## config.mk

```make
export PLATFORM = ihp-sg13g2
export DESIGN_NAME = shift_operand_queue
export DESIGN_NICKNAME = d
export VERILOG_FILES = /design/src/rtl/shift_operand_queue.sv
export SDC_FILE = /design/constraint.sdc
export NUM_CORES = 1
export LEC_CHECK = 0
export BUFFER_PORTS_ARGS = -buffer_cell sg13g2_buf_1
export CAP_MARGIN = 20
export CORE_ASPECT_RATIO = 0.7
export CORE_MARGIN = 25
export CORE_UTILIZATION = 58
export CTS_CLUSTER_DIAMETER = 60
export DETAILED_ROUTE_END_ITERATION = 16
export PLACE_DENSITY = 0.82
export SYNTH_ARGS = -nofsm -noshare
export SYNTH_HDL_FRONTEND = slang
export SYNTH_SLANG_ARGS = --single-unit
```

## constraint.sdc

```tcl
create_clock -name clk -period 2.62 [get_ports clk]
set_input_delay 0.524 -clock clk [delete_from_list [all_inputs] [get_ports clk]]
set_output_delay 0.524 -clock clk [all_outputs]
set_load 0.01 [all_outputs]
```

## src/rtl/shift_operand_queue.sv

```systemverilog
// ---------------------------------------------------------------------------
// shift_operand_queue
//
// Issue-stage FIFO in front of the shifter. Requests (two operands, two shift
// amounts, opcode, mode) arrive over a valid/ready handshake, are buffered in
// a DEPTH-entry FIFO and the head entry is presented already formatted for
// the shifter inputs InA_Re/InA_Im/ShiftAmount_Re/ShiftAmount_Im/OpSel/mode.
// Opcodes other than SLL/SRL/SRA/ROL/ROR are accepted but dropped, and the
// sticky illegal_op flag records that it happened.
//
// Ports:
//   clk, rst_n              clock, asynchronous active-low reset
//   in_valid / in_ready     request handshake (in_ready = count < DEPTH)
//   in_a_re, in_a_im        operands (DW bits)
//   in_sh_re, in_sh_im      shift amounts (SAW bits)
//   in_opsel, in_mode       opcode (5 bits), 0 = simple / 1 = complex math
//   out_valid / out_ready   head entry handshake toward the shifter
//   out_*                   formatted head entry (all zero when empty)
//   count                   current occupancy
//   illegal_op              sticky: a non-shift opcode was dropped
//
// Optional feature macro: SHIFT_QUEUE_BYPASS_EN
//   When defined, a legal request arriving at an empty queue is presented on
//   out_* in the same cycle; if consumed immediately it is never written.
// ---------------------------------------------------------------------------
`ifndef DATA_WIDTH
`define DATA_WIDTH 16
`endif
`ifndef SLL
`define SLL 5'd1
`endif
`ifndef SRL
`define SRL 5'd2
`endif
`ifndef SRA
`define SRA 5'd3
`endif
`ifndef ROL
`define ROL 5'd4
`endif
`ifndef ROR
`define ROR 5'd5
`endif

module shift_operand_queue #(
  parameter int DEPTH = 4,
  parameter int DW    = `DATA_WIDTH,
  parameter int SAW   = $clog2(`DATA_WIDTH)
) (
  input  logic                     clk,
  input  logic                     rst_n,
  input  logic                     in_valid,
  output logic                     in_ready,
  input  logic [DW-1:0]            in_a_re,
  input  logic [DW-1:0]            in_a_im,
  input  logic [SAW-1:0]           in_sh_re,
  input  logic [SAW-1:0]           in_sh_im,
  input  logic [4:0]               in_opsel,
  input  logic                     in_mode,
  output logic                     out_valid,
  input  logic                     out_ready,
  output logic [DW-1:0]            out_a_re,
  output logic [DW-1:0]            out_a_im,
  output logic [SAW-1:0]           out_sh_re,
  output logic [SAW-1:0]           out_sh_im,
  output logic [4:0]               out_opsel,
  output logic                     out_mode,
  output logic [$clog2(DEPTH):0]   count,
  output logic                     illegal_op
);

  localparam int PW = $clog2(DEPTH);
  localparam int CW = PW + 1;

  typedef struct packed {
    logic [DW-1:0]  a_re;
    logic [DW-1:0]  a_im;
    logic [SAW-1:0] sh_re;
    logic [SAW-1:0] sh_im;
    logic [4:0]     opsel;
    logic           mode;
  } entry_t;

  entry_t          mem_q [DEPTH];
  logic [PW-1:0]   wr_ptr_q, wr_ptr_d;
  logic [PW-1:0]   rd_ptr_q, rd_ptr_d;
  logic [CW-1:0]   count_q, count_d;
  logic            illegal_q, illegal_d;

  logic            legal_s;
  logic            accept_s;
  logic            bypass_s;
  logic            push_wr_s;
  logic            pop_mem_s;
  entry_t          wr_entry_s;
  entry_t          out_entry_s;

  // Opcode screen: only the five shift codes are allowed into the queue.
  always_comb begin
    legal_s = 1'b0;
    case (in_opsel)
      `SLL, `SRL, `SRA, `ROL, `ROR: legal_s = 1'b1;
      default:                      legal_s = 1'b0;
    endcase
  end

  // Handshake, write formatting, bypass decision and next-state logic.
  always_comb begin
    in_ready = (count_q < CW'(DEPTH));
    accept_s = in_valid & in_ready;

    // Complex mode uses one amount for both lanes, so the real amount is
    // copied into the imaginary slot at write time.
    wr_entry_s.a_re  = in_a_re;
    wr_entry_s.a_im  = in_a_im;
    wr_entry_s.sh_re = in_sh_re;
    wr_entry_s.sh_im = in_mode ? in_sh_re : in_sh_im;
    wr_entry_s.opsel = in_opsel;
    wr_entry_s.mode  = in_mode;

`ifdef SHIFT_QUEUE_BYPASS_EN
    bypass_s = (count_q == CW'(0)) & in_valid & legal_s;
`else
    bypass_s = 1'b0;
`endif

    // A bypassed request consumed in the same cycle never touches storage.
    push_wr_s = accept_s & legal_s & ~(bypass_s & out_ready);
    pop_mem_s = (count_q != CW'(0)) & out_ready;

    wr_ptr_d  = push_wr_s ? wr_ptr_q + PW'(1) : wr_ptr_q;
    rd_ptr_d  = pop_mem_s ? rd_ptr_q + PW'(1) : rd_ptr_q;

    case ({push_wr_s, pop_mem_s})
      2'b10:   count_d = count_q + CW'(1);
      2'b01:   count_d = count_q - CW'(1);
      default: count_d = count_q;
    endcase

    illegal_d = illegal_q | (accept_s & ~legal_s);

    // Empty queue drives all zeros so the shifter falls into its default.
    if (count_q != CW'(0)) begin
      out_entry_s = mem_q[rd_ptr_q];
    end else if (bypass_s) begin
      out_entry_s = wr_entry_s;
    end else begin
      out_entry_s = '0;
    end

    out_valid  = (count_q != CW'(0)) | bypass_s;
    out_a_re   = out_entry_s.a_re;
    out_a_im   = out_entry_s.a_im;
    out_sh_re  = out_entry_s.sh_re;
    out_sh_im  = out_entry_s.sh_im;
    out_opsel  = out_entry_s.opsel;
    out_mode   = out_entry_s.mode;
    count      = count_q;
    illegal_op = illegal_q;
  end

  // Control state: pointers, occupancy and sticky illegal flag.
  always_ff @(posedge clk or negedge rst_n) begin
    if (!rst_n) begin
      wr_ptr_q  <= '0;
      rd_ptr_q  <= '0;
      count_q   <= '0;
      illegal_q <= 1'b0;
    end else begin
      wr_ptr_q  <= wr_ptr_d;
      rd_ptr_q  <= rd_ptr_d;
      count_q   <= count_d;
      illegal_q <= illegal_d;
    end
  end

  // Entry storage; contents are intentionally not reset.
  always_ff @(posedge clk) begin
    if (push_wr_s) begin
      mem_q[wr_ptr_q] <= wr_entry_s;
    end
  end

endmodule

```

-- Yosys cells after proc, flatten, opt, wreduce, memory -nomap -nowiden
Memory sizes are Yosys's and may differ from the RTL's.
Cells that the tools add are included.
- add/sub/neg operators: 4
- $lt $le $gt $ge: 1
- equal/unequal tests: 7
- mux-type cells: 6
- bitwise logic cells: 6
- reductions and logical operators: 3
- operators with widths (operator ; count):
    two-way mux 46 bit ; 1
    equality test 5 x 2 -> 1 bit (second input constant) ; 2
    equality test 5 x 3 -> 1 bit (second input constant) ; 2
    one-hot mux 3 bit (2 select lines) ; 1
    equality test 5 x 1 -> 1 bit (second input constant) ; 1
    OR reduction 5 bit ; 1
    adder 2 x 1 -> 2 bit (second input constant) ; 2
    bitwise AND 1 bit ; 4
    two-way mux 4 bit ; 1
    adder 3 x 1 -> 3 bit (second input constant) ; 1
    less-than comparator 3 bit (second input constant) ; 1
    two-way mux 1 bit ; 3
    nonzero test 3 bit ; 1
    subtractor 3 x 1 -> 3 bit (second input constant) ; 1
    equality test 2 x 1 -> 1 bit (second input constant) ; 1
    equality test 2 bit (second input constant) ; 1
    nonzero test 2 bit ; 1
    inverter 1 bit ; 1
    bitwise OR 1 bit ; 1
- register bits after elaboration: 8
- bits in writable memories: 184
- logic and storage cells: 32
- memories kept: 1
- memory list (memory ; depth ; bits a word ; rd ports ; clocked after Yosys merged registers in ; wr ports ; line ; RTL):
    mem_q ; 4 ; 46 ; 1 ; 0 ; 1 ; 84 ; entry_t mem_q [DEPTH];

-- Logic depth before layout (Yosys ltp)
Gate-level depths: netlist of run 1.
- depth after elaboration: 6
- gate-level depth with buffers: 7
- depth with buffers taken out: 4

-- Worst setup path before layout of run 1
No wires, ideal clock.
- path type: in2reg
- start: input in_opsel[3]
- end: memory mem_q[0][0] in the netlist's numbering
- data arrival time: 1.398 ns
- required time: 2.502 ns
- slack: 1.105 ns
- stages: 7
- buffers on the path: 3
- path through: or2_1 or4_1 buf_4 nand3b_1 buf_8 buf_16 mux2_1
- cells in the longest elaborated chain, start to end: 6
- elaborated cells on any way between the ends: 10
- classes of those cells: eq/ne: 5; mux: 3; bitwise: 1; reduce/logical: 1
- ends and longest elaborated chain (item ; line ; RTL):
    start: declaration ; 58 ; input logic [4:0] in_opsel,
    equality test 5 x 1 -> 1 bit (tied with other cells) ; 101 ; case (in_opsel)
    OR reduction 5 bit * ; 101 ;
    two-way mux 1 bit * ; 101 ;
    bitwise AND 1 bit * ; 128 ; push_wr_s = accept_s & legal_s & ~(bypass_s & out_ready);
    two-way mux 1 bit * ; 179 ; if (push_wr_s) begin
    two-way mux 1 bit (not written as such) * ; 180 ; mem_q[wr_ptr_q] <= wr_entry_s;
    end: declaration ; 84 ;
Mark *: on every way between the ends. The rest lies on a longest branch, timed or not.

-- Worst setup path after layout of run 1
- start: register rd_ptr_q[0]
- end: output out_a_im[11]
- cells in the longest elaborated chain, start to end: 2
- ends and longest elaborated chain (item ; line ; RTL):
    start: declaration ; 86 ; logic [PW-1:0] rd_ptr_q, rd_ptr_d;
    start signal: assignment ; 171 ; rd_ptr_q <= rd_ptr_d;
    memory (4 x 46 bit) ; n/a ;
    two-way mux 46 bit ; 143 ; if (count_q != CW'(0)) begin
    end: declaration ; 63 ; output logic [DW-1:0] out_a_im,
No other way between the ends.

==> summary.md, run 1 <==
| Metric | Value |
|---|---|
| Number of well taps | 0 |
| Aggregate negative setup slack | 0 ns |
| Final design utilization | 71.85% |
| Synthesized flop and latch total | 192 |
| Initial antenna violation count | 0 |
| Area used by multi-input combinational logic | 5929 um^2 |
| Cells after synthesis | 556 |
| Endpoint type of the worst setup path | output pin |
| Number of global-route vias before repair | 5,712 |
| Switching Power | 2.361 mW |
| Failing checks | fanout limit |
| Violation count after the first detailed-route iteration | 247 |
| Number of gates given a new drive strength after cts | 0 |
| Fraction of power consumed by combinational cells | 23.3% |
| Hold_sp | mem_q[0][4]$_DFFE_PP_ |
| N_diodes | 0 |
| Series of cell instances along the critical path | buf_8 > buf_2 > mux4_1 > and2_1 > buf_1 |
| PwrDens | 598.2 nW/um^2 |
| Start point of the critical path | rd_ptr_q[0]$_DFFE_PN0P_ |
| TritonCTS buffer count | 49 |
| Final Hold Vio Count | 0 |
| Core ar. | 26,980 um^2 |
| Summed instance area of the synthesized netlist | 16,100 um^2 |
| Die boundary height | 189.4 um |
| Slew of the pin with the lowest slew margin | 0.3691 ns |
| Crit start category | register |
| Leading cell type in the layout, fill and taps excluded | sg13g2_dfrbpq_1 |
| Highest-count cells in the layout ignoring fill and taps | 192 x sg13g2_dfrbpq_1, 184 x sg13g2_tiehi, 181 x sg13g2_mux2_1 |
| Cell count of the worst reg-to-reg path | 6 |
| Number of buffers inserted for hold repair after clock tree synthesis | 0 |
| Cell accounting for the most synthesized area | sg13g2_dfrbpq_1 |
| P_int | 9.234 mW |
| Total count of max-transition violations in the final report | 0 |
| Proportion of synthesized chip area in sequential cells | 58.42% |
| Clk sinks | 192 |
| Final wirelength | 28.28 mm |
| Area enclosed by the die boundary | 47,180 um^2 |
| Maximum vdd ir drop | 7.044 mV |
| Count of max-cap constraint violations | 0 |
| Port buffer count | 101 |
| Fraction of layout instances using a drive strength above 1 | 7.198% |
| Outcome | finished, violations left |
| Number of detailed-route iterations in the first pass | 4 |
| Hold path cells | 1 |
| Net count reported at finish | 955 |
| Clock Tree Root | sg13g2_buf_8 |
| Register-to-Register Setup Slack | 0.92 ns |
| Number of vias per cell after detailed routing | 5.775 |
| Clock transition time at the flip-flop clock pins of the worst setup and hold paths | 0.03 ns |
| Startpoint-to-endpoint class of the critical path | register to output pin |
| Antenna-violating nets left | 0 |
| Post-DP HPWL | 20.84 mm |
| Critical R2R Launch | count[2]$_DFFE_PN0P_ |
| # DRC | 0 |
| Tightest slew margin relative to the limit | 85.28% |
| Sequential power share | 53.5% |
| Buffers from clock root to sink, at most | 3 |
| TritonCTS clock tree | built |
| Maximum number of pins on one net before global-route repair | 17 |
| Critical Path Fanout Max | 8 |
| Top-level I/O count | 102 |
| Average detailed-routed wire length per instance | 31.31 um |
| Routability congestion estimate from global placement | 0.5064 |
| Count of final setup violators | 0 |
| Count of distinct cell types in the synthesized netlist | 24 |
| Reg area | 9406 um^2 |
| Number of warnings printed during yosys synthesis | 1 |
| Setup repair after global routing missed its margin | no |
| Largest stage delay, worst path | 0.39 ns |
| Synth-to-layout area growth | 20.40% |
| Net switching fraction of the power | 20.36% |
| Count of standard-cell rows | 36 |
| Buffers inserted during post-CTS setup optimization | 0 |
| Area fraction of the dominant cell type after synthesis | 58.42% |
| Mean cell area of the mapped netlist | 28.96 um^2 |
| CP arrival | 1.67 ns |
| Largest clock skew in the final design | 0.004853 ns |
| Hold Path Sink | mem_q[0][4]$_DFFE_PP_ |
| Req. time, crit path | 2.10 ns |
| Initial core utilization | 59.68% |
| Overall overflow remaining after global route | 0 |
| Share of the clock period used by the worst path after layout | 83.78% |
| Source-to-sink clock delay at the later pin of the worst-skew pair | 0.37 ns |
| Dominant cells by area after synthesis | sg13g2_dfrbpq_1 58%, sg13g2_mux2_1 20%, sg13g2_mux4_1 11% |
| R2R Path End | mem_q[1][41]$_DFFE_PP_ |
| GRT Overall Usage | 7.982% |
| Global-route wire length before repair | 43.11 mm |
| Cell leakage power | 628.6 nW |
| Number of max-fanout violations in the final report | 1 |
| Width of the die | 249.1 um |
| Highest attainable clock frequency | 455.6 MHz |
| Final Hold Slack | 0.2718 ns |
| Type of the most critical hold path | register to register |
| Final Total Pwr | 11.60 mW |
| Proportion of power drawn by the clock network | 23.3% |
| Number of inserted filler cells in the final layout | 1,064 |
| Worst path slowest cell | sg13g2_dfrbpq_1 |
| Minimum period implied by the final worst setup slack | 2.195 ns |
| Level count of the clock H-tree | 5 |
| Total via count in the routed design | 5,215 |
worst max-delay path, delay by kind of cell, from the launching register on:
family / cells / cell delay (ns)
buffers and inverters: 3 / 0.51
DFF: 1 / 0.39
and+or+nand+nor: 1 / 0.09
muxes: 1 / 0.30
cells in the mapped netlist:
| cell type | count |
|---|---|
| sg13g2_tiehi | 1 |
| sg13g2_buf_2 | 6 |
| sg13g2_buf_1 | 14 |
| sg13g2_xnor2_1 | 4 |
| sg13g2_nor2b_1 | 7 |
| sg13g2_buf_8 | 15 |
| sg13g2_mux2_1 | 181 |
| sg13g2_nor2_1 | 1 |
| sg13g2_or3_1 | 2 |
| sg13g2_and2_1 | 49 |
| sg13g2_inv_1 | 4 |
| sg13g2_mux4_1 | 46 |
| sg13g2_or2_1 | 1 |
| sg13g2_nand2_1 | 3 |
| sg13g2_o21ai_1 | 5 |
| sg13g2_nand3b_1 | 3 |
| sg13g2_nor3_2 | 4 |
| sg13g2_or4_1 | 2 |
| sg13g2_buf_4 | 3 |
| sg13g2_buf_16 | 4 |
| sg13g2_a21o_1 | 1 |
| sg13g2_nand3_1 | 3 |
| sg13g2_nand2b_1 | 5 |
| sg13g2_dfrbpq_1 | 192 |
routing by layer:
layer,track usage [%],wire length [um],vias up
Metal5,0,0,-
Metal4,0.1098,275,0
Metal3,12.36,12090,39
Metal2,20.28,15920,2427
Metal1,-,-,2749
cell type report:
class | count | share of cell area, %
tie cells | 184 | 6.889
multi-input cells | 317 | 30.59
inverters | 4 | 0.1123
repair buffers | 157 | 6.122
clock buffers | 49 | 7.760
flip-flops and latches | 192 | 48.53
flip-flops by register name (all words and copies together) (netlist names):
| name | flops |
|---|---|
| illegal_op | 1 |
| mem_q | 184 |
| count | 3 |
| wr_ptr_q | 2 |
| rd_ptr_q | 2 |
cell families (layout without fill, tap and decap cells):
family / count (synthesis) / after routing / share of synthesized area [%]
compound gates: 6 / 6 / 0.3606
xor+xnor: 4 / 4 / 0.3606
simple gates: 80 / 80 / 4.824
buf+inv: 46 / 210 / 4.700
flops: 192 / 192 / 58.42
mux: 227 / 227 / 31.29
other cells: 1 / 184 / 0.04508
worst max-delay path by stage:
stage	cells after the start	to	slack, ns
after floorplan	7	mem_q[0][0]$_DFFE_PP_	1.10
after global placement	7	mem_q[1][20]$_DFFE_PP_	0.56
after detailed placement	7	mem_q[1][41]$_DFFE_PP_	0.50
after CTS	6	out_a_re[8]	0.38
after global routing	6	out_a_im[11]	0.29
final	5	out_a_im[11]	0.42
per-stage QoR:
step                worst slack, ns  area, um^2  instances
finish                       0.4249       19380        903
global route                 0.2927       19380        903
CTS                          0.3805       19380        903
detailed placement           0.5044       17880        854
global placement             0.5569       17880        854
floorplan                     1.105       17430        739
power groups by stage:
stage          Clock (mW)  Combinational (mW)  Sequential, mW
2_1_floorplan           0                2.16            6.02
3_3_place_gp            0                2.65            6.16
3_5_place_dp            0                2.70            6.23
4_1_cts              2.72                2.74            6.20
5_1_grt              2.84                2.92            6.29
6_report             2.70                2.70            6.20
No activity file was read; power rests on OpenSTA's default activity.
==> inputs of run 2 (changes only) <==
Settings changed: ABC_AREA set to 1, CORE_UTILIZATION 58 to 53, PLACE_DENSITY 0.82 to 0.78.
Clock period 2.62 ns to 1.9 ns, I/O delays scaled along.
==> summary.md, run 2 <==
| Metric | Value |
|---|---|
| Overall overflow remaining after global route | 0 (unchanged) |
| Largest stage delay, worst path | 0.20 ns (-0.19 ns) |
| Synth-to-layout area growth | 23.07% |
| Global-route wire length before repair | 51.78 mm (+20%) |
| Critical Path Fanout Max | 8 (unchanged) |
| Flip-flop cell with the highest count after synthesis | sg13g2_dfrbpq_1 |
| Source-to-sink clock delay at the later pin of the worst-skew pair | 0.37 ns (about the same) |
| Slew of the pin with the lowest slew margin | 0.2963 ns (-0.07277 ns) |
| Most numerous cell types in the synthesized netlist | 229 x sg13g2_o21ai_1, 196 x sg13g2_nand2_1, 192 x sg13g2_dfrbpq_1, 103 x sg13g2_inv_1, 95 x sg13g2_a21oi_1 |
| Tightest slew margin relative to the limit | 88.18% (+2.9 points) |
| Worst path slowest cell | sg13g2_dfrbpq_1 |
| Cells after synthesis | 1,055 (+90%) |
| Count of final setup violators | 0 (unchanged) |
| Clock Tree Root | sg13g2_buf_8 |
| Die boundary height | 198.0 um (+4.5%) |
| Dpl cell area | 18,830 um^2 (+5.3%) |
| Compound-Gate Fraction of Synth Area | 17.73% (+17 points) |
| Summed instance area of the synthesized netlist | 16,580 um^2 (+3.0%) |
| Endpoint type of the worst setup path | output pin |
| Core ar. | 30,270 um^2 (+12%) |
| Maximum number of pins on one net before global-route repair | 17 (unchanged) |
| Area fraction of the dominant cell type after synthesis | 56.74% (-1.7 points) |
| Average detailed-routed wire length per instance | 22.83 um (-27%) |
| TritonCTS buffer count | 49 (unchanged) |
| Number of warnings printed during yosys synthesis | 1 (unchanged) |
| Top-level I/O count | 102 (unchanged) |
| Initial core utilization | 54.77% (-4.9 points) |
| Count of distinct cell types in the synthesized netlist | 22 (-8.3%) |
| Total via count in the routed design | 7,711 (+48%) |
| Final design utilization | 67.40% (-4.5 points) |
| Port buffer count | 101 (unchanged) |
| Count of standard-cell rows | 38 (+5.6%) |
| Dominant combinational cell family by area after synthesis | compound AO/OA/AOI/OAI gates |
| Leading cell type in the layout, fill and taps excluded | sg13g2_o21ai_1 |
| Post-synthesis mux area share | 0% (-31 points) |
| Largest clock skew in the final design | 0.006282 ns (+0.001429 ns) |
| Antenna-violating nets left | 0 (unchanged) |
| Initial antenna violation count | 0 (unchanged) |
| Net count reported at finish | 1,489 (+56%) |
| Crit start category | register |
| Width of the die | 261.4 um (+4.9%) |
| Failing checks | fanout limit |
| Level count of the clock H-tree | 5 (unchanged) |
| # DRC | 0 (unchanged) |
| Xor and xnor fraction of the mapped netlist area | 0.3503% (-0.010 points) |
| Highest-count cells in the layout ignoring fill and taps | 229 x sg13g2_o21ai_1, 197 x sg13g2_buf_1, 196 x sg13g2_nand2_1 |
| Number of vias per cell after detailed routing | 5.366 (-7.1%) |
| Startpoint-to-endpoint class of the critical path | register to output pin |
| Dpl ws | 0.1681 ns (-0.3363 ns) |
| Top-count cell post-synth | sg13g2_o21ai_1 |
| Detailed-routed wire length on Metal4 | 641 um (+130%) |
| Max FFs per register | 184 (unchanged) |
| Setup repair after global routing missed its margin | no |
| Fraction of the mapped netlist area in simple logic gates | 17.21% (+12 points) |
| Worst setup slack after layout | 0.1441 ns (-0.2807 ns) |
| Number of max-fanout violations in the final report | 1 (unchanged) |
| Register-to-Register Setup Slack | 0.48 ns (-0.44 ns) |
| Highest Signal Layer | Metal4 |
| Number of buffers inserted for hold repair after clock tree synthesis | 0 (unchanged) |
| Type of the most critical hold path | primary input to register |
| Count of max-cap constraint violations | 0 (unchanged) |
| Series of cell instances along the critical path | inv_2 > buf_2 > buf_2 > a21oi_1 > o21ai_1 > a21oi_1 > buf_1 |
| Number of standard cells in the final layout excluding fillers | 1,437 (+59%) |
| Biggest register | mem_q |
| Number of detailed-route iterations in the first pass | 5 (+1) |
| Final wirelength | 32.81 mm (+16%) |
| Minimum period implied by the final worst setup slack | 1.756 ns |
| Maximum vdd ir drop | 27.09 mV (+280%) |
| Number of well taps | 0 (unchanged) |
| Number of global-route vias before repair | 8,028 (+41%) |
| Post-DP HPWL | 24.93 mm (+20%) |
| Clock transition time at the flip-flop clock pins of the worst setup and hold paths | 0.03 ns (about the same) |
| Cell accounting for the most synthesized area | sg13g2_dfrbpq_1 |
| N_diodes | 0 (unchanged) |
| Aggregate negative setup slack | 0 ns (unchanged) |
| Routed wire length on Metal3 | 15.11 mm (+25%) |
| Fraction of layout instances using a drive strength above 1 | 5.915% (-1.3 points) |
| CP arrival | 1.38 ns (-0.29 ns) |
| Kind of cell adding the most delay to the critical path | buffers and inverters |
| Total count of max-transition violations in the final report | 0 (unchanged) |
| Clk sinks | 192 (unchanged) |
| Cell leakage power | 724.2 nW (+15%) |
| Synthesized flop and latch total | 192 (unchanged) |
| Buffers from clock root to sink, at most | 3 (unchanged) |
| Routability congestion estimate from global placement | 0.5153 (+1.8%) |
| Outcome | finished, violations left |
| Placed cell count | 1,386 (+62%) |
| Number of inserted filler cells in the final layout | 1,516 (+42%) |
| Dominant cells by area after synthesis | sg13g2_dfrbpq_1 57%, sg13g2_o21ai_1 13%, sg13g2_nand2_1 8.6% |
| Final Hold Vio Count | 0 (unchanged) |
| Post-Layout Inst Area | 20,400 um^2 (+5.3%) |
| Share of the clock period used by the worst path after layout | 92.41% |
| Proportion of synthesized chip area in sequential cells | 56.74% (-1.7 points) |
| Length of routed wiring on Metal2 | 17.06 mm (+7.2%) |
| GRT Overall Usage | 8.379% (+0.40 points) |
| TritonCTS clock tree | built |
| Buffers & Inverters on Critical Path | 4 (+1) |
| Req. time, crit path | 1.52 ns (-0.58 ns) |
| Mean cell area of the mapped netlist | 15.71 um^2 (-46%) |
| Highest attainable clock frequency | 569.5 MHz |
| Violation count after the first detailed-route iteration | 365 (+48%) |
| Area enclosed by the die boundary | 51,740 um^2 (+9.7%) |
| PwrDens | 786.6 nW/um^2 (+31%) |
## run 2: changes by cell type after synthesis, sizes merged, moves of 46 or more
cell,previous run,this run
a21oi,0,95
mux2,181,0
nand2,3,197
and2,49,0
mux4,46,0
o21ai,5,229
inv,4,104
nand2b,5,88
nand3,3,50
## run 2: worst min-delay path, cell delays in order
cell and delay, ns:
sg13g2_buf_1 0.05, sg13g2_inv_1 0.07, sg13g2_o21ai_1 0.07
## run 2: timing repair
action	CTS	global route
setup buffers	0	2
setup endpoints to repair	30	34
gates resized for setup	8	16
endpoints found under the hold margin	0	0
## run 2: per-layer routing
layer,up-vias,track usage (%)
Metal1,4168,-
Metal2,3411,19.79
Metal3,132,14.23
Metal4,0,0.08403
Metal5,-,0
## run 2: final cells by class
cell class                 instances  area [um^2]  area share [%]
clock buffer                      49         1504           7.373
inverter                         104        575.2           2.819
multi-input combinational        682         5850           28.67
sequential                       192         9408           46.11
tie                              184         1335           6.546
timing repair buffer             226         1729           8.476
## run 2: cells by family (layout without fill, tap and decap cells)
family                    count (synthesis)  after routing
AOI/OAI and AO/OA                       324            324
buffers and inverters                   180            379
xor gates and xnor gates                  4              4
DFF                                     192            192
and+or+nand+nor                         354            354
other                                     1            184
## run 2: final timing paths
kind	startpoint	end	cells after the start
max reg2reg	count[2]$_DFFE_PN0P_	mem_q[3][41]$_DFFE_PP_	8
min in group asynchronous	rst_n	rd_ptr_q[0]$_DFFE_PN0P_	1
max in group asynchronous	rst_n	count[2]$_DFFE_PN0P_	1
max	rd_ptr_q[1]$_DFFE_PN0P_	out_mode	7
min reg2reg	mem_q[3][5]$_DFFE_PP_	mem_q[3][5]$_DFFE_PP_	1
min	in_a_re[0]	mem_q[0][30]$_DFFE_PP_	3
## run 2: power by group
| part | total, mW | switching [mW] | internal (mW) |
|---|---|---|---|
| Combinational | 4.24 | 2.54 | 1.70 |
| Sequential | 8.05 | 0.517 | 7.54 |
| Clock | 3.75 | 1.26 | 2.50 |
## run 2: metrics by stage
step / total power, mW / hold slack, ns
3_3_place_gp: 12.08 / 0.2650
2_1_floorplan: 10.66 / 0.2534
6_report: 16.05 / 0.2375
5_1_grt: 16.90 / 0.2197
3_5_place_dp: 12.25 / 0.2681
4_1_cts: 16.06 / 0.2166
==> inputs of run 3 (changes only) <==
Settings changed: MAX_ROUTING_LAYER set to Metal4.
==> summary.md, run 3 (synthesized netlist as in run 2, its figures left out) <==
| Metric | Value |
|---|---|
| Initial core utilization | 54.77% (unchanged) |
| Buffers & Inverters on Critical Path | 4 (unchanged) |
| Initial antenna violation count | 0 (unchanged) |
| Final Total Pwr | 16.06 mW (about the same) |
| Routability congestion estimate from global placement | 0.6378 (+24%) |
| Placed cell count | 1,386 (unchanged) |
| Width of the die | 261.4 um (unchanged) |
| Length of routed wiring on Metal2 | 17.18 mm (+0.71%) |
| Number of max-fanout violations in the final report | 1 (unchanged) |
| Top-level I/O count | 102 (unchanged) |
| Final wirelength | 32.85 mm (+0.13%) |
| Final design utilization | 67.40% (unchanged) |
| Detailed-routed wire length on Metal4 | 611 um (-4.7%) |
| Total via count in the routed design | 7,654 (-0.74%) |
| GRT Overall Usage | 11.62% (+3.2 points) |
| Count of max-cap constraint violations | 0 (unchanged) |
| Clk sinks | 192 (unchanged) |
| Number of standard cells in the final layout excluding fillers | 1,437 (unchanged) |
| Tightest slew margin relative to the limit | 87.95% (-0.23 points) |
| Fraction of layout instances using a drive strength above 1 | 5.915% (unchanged) |
| Die boundary height | 198.0 um (unchanged) |
| Critical Path Fanout Max | 8 (unchanged) |
| # DRC | 0 (unchanged) |
| Global-route wire length before repair | 51.94 mm (+0.32%) |
| Count of final setup violators | 0 (unchanged) |
| Core ar. | 30,270 um^2 (unchanged) |
| Net count reported at finish | 1,489 (unchanged) |
| Share of the clock period used by the worst path after layout | 92.49% (about the same) |
| Highest attainable clock frequency | 569.1 MHz (about the same) |
| N_diodes | 0 (unchanged) |
| PwrDens | 787.1 nW/um^2 (about the same) |
| Failing checks | fanout limit |
| Source-to-sink clock delay at the later pin of the worst-skew pair | 0.37 ns (about the same) |
| Max FFs per register | 184 (unchanged) |
| Number of global-route vias before repair | 8,094 (+0.82%) |
| Post-DP HPWL | 24.93 mm (unchanged) |
| Number of inserted filler cells in the final layout | 1,516 (unchanged) |
| Cell leakage power | 724.2 nW (unchanged) |
| Worst path slowest cell | sg13g2_dfrbpq_1 |
| Port buffer count | 101 (unchanged) |
| Antenna-violating nets left | 0 (unchanged) |
| Final Hold Vio Count | 0 (unchanged) |
| Largest clock skew in the final design | 0.005488 ns (-0.0007940 ns) |
| Largest stage delay, worst path | 0.20 ns (about the same) |
| Count of standard-cell rows | 38 (unchanged) |
| Leading cell type in the layout, fill and taps excluded | sg13g2_o21ai_1 |
| Clock Tree Root | sg13g2_buf_8 |
| Maximum vdd ir drop | 27.18 mV (+0.33%) |
| Slew of the pin with the lowest slew margin | 0.3021 ns (+0.005765 ns) |
| Final Hold Slack | 0.2418 ns (+0.004262 ns) |
| Buffers from clock root to sink, at most | 3 (unchanged) |
| Crit start category | register |
| Endpoint type of the worst setup path | output pin |
| Overall overflow remaining after global route | 0 (unchanged) |
| Synth-to-layout area growth | 23.07% (unchanged) |
| Maximum number of pins on one net before global-route repair | 17 (unchanged) |
| Area enclosed by the die boundary | 51,740 um^2 (unchanged) |
| Type of the most critical hold path | primary input to register |
| Kind of cell adding the most delay to the critical path | buffers and inverters |
| Outcome | finished, violations left |
| Routed wire length on Metal3 | 15.06 mm (-0.31%) |
| Number of vias per cell after detailed routing | 5.326 (-0.74%) |
| Startpoint-to-endpoint class of the critical path | register to output pin |
| Req. time, crit path | 1.52 ns (about the same) |
| Minimum period implied by the final worst setup slack | 1.757 ns (+0.001426 ns) |
| TritonCTS clock tree | built |
| Biggest register | mem_q |
| Violation count after the first detailed-route iteration | 365 (unchanged) |
| TritonCTS buffer count | 49 (unchanged) |
| Highest-count cells in the layout ignoring fill and taps | 229 x sg13g2_o21ai_1, 197 x sg13g2_buf_1, 196 x sg13g2_nand2_1 |
| Clock transition time at the flip-flop clock pins of the worst setup and hold paths | 0.03 ns (about the same) |
| Level count of the clock H-tree | 5 (unchanged) |
| Number of detailed-route iterations in the first pass | 4 (-1) |
| CP arrival | 1.38 ns (about the same) |
| Number of well taps | 0 (unchanged) |
| Total count of max-transition violations in the final report | 0 (unchanged) |
| Aggregate negative setup slack | 0 ns (unchanged) |
| Series of cell instances along the critical path | inv_2 > buf_2 > buf_2 > a21oi_1 > o21ai_1 > a21oi_1 > buf_1 |
| Setup repair after global routing missed its margin | no |
| Average detailed-routed wire length per instance | 22.86 um (+0.13%) |
-- run 3: cell counts in the layout (fill, tap and decap cells not counted) --
No cell type changed its count.
-- run 3: path summary, 6_finish.rpt --
| kind | startpoint | endpoint | slack (ns) | depth (start not counted) |
|---|---|---|---|---|
| max in group asynchronous | rst_n | count[2]$_DFFE_PN0P_ | 1.47 | 1 |
| worst max-delay path | rd_ptr_q[1]$_DFFE_PN0P_ | out_mode | 0.14 | 7 |
| min in group asynchronous | rst_n | rd_ptr_q[0]$_DFFE_PN0P_ | 0.41 | 1 |
| worst max register to register | count[2]$_DFFE_PN0P_ | mem_q[3][41]$_DFFE_PP_ | 0.47 | 8 |
| worst min register to register | mem_q[3][5]$_DFFE_PP_ | mem_q[3][5]$_DFFE_PP_ | 0.28 | 1 |
| worst min-delay path | in_a_re[0] | mem_q[0][30]$_DFFE_PP_ | 0.24 | 3 |
-- run 3: metrics by stage --
step	area, um^2	setup WS, ns
2_1_floorplan	17900	0.6648
3_3_place_gp	18820	0.2722
3_5_place_dp	18830	0.1681
4_1_cts	20350	0.0006942
5_1_grt	20400	0.003512
6_report	20400	0.1427
-- run 3: power by group --
part | switching [mW] | internal, mW | total (mW)
logic | 2.54 | 1.70 | 4.24
registers | 0.519 | 7.54 | 8.06
clock network | 1.26 | 2.50 | 3.76
total | 4.32 | 11.7 | 16.1
-- run 3: repair_timing --
| item | in CTS | in global routing |
|---|---|---|
| hold buffers | 0 | 0 |
| setup endpoints to repair | 30 | 34 |
| gates resized for setup | 8 | 16 |
| setup buffers | 0 | 2 |
-- run 3: worst register-to-register path, delay by kind of cell, from the launching register on --
kind	cells	stage delay [ns]
compound gates	1	0.12
buf+inv	4	0.52
flops	1	0.20
simple gates	3	0.46
-- run 3: final cells by class --
cell class                 count  area [um^2]  share of cell area, %
inverter                     104        575.2                  2.819
multi-input combinational    682         5850                  28.67
sequential                   192         9408                  46.11
clock buffer                  49         1504                  7.373
tie                          184         1335                  6.546
timing repair buffer         226         1729                  8.476
-- run 3: per-layer routing --
layer | vias to the layer above | share of wire (%) | global-route usage [%]
Metal1 | 4167 | - | -
Metal2 | 3369 | 52 | 19.82
Metal3 | 118 | 46 | 14.20
Metal4 | 0 | 1.9 | 0.08403
Metal5 | - | 0 | -
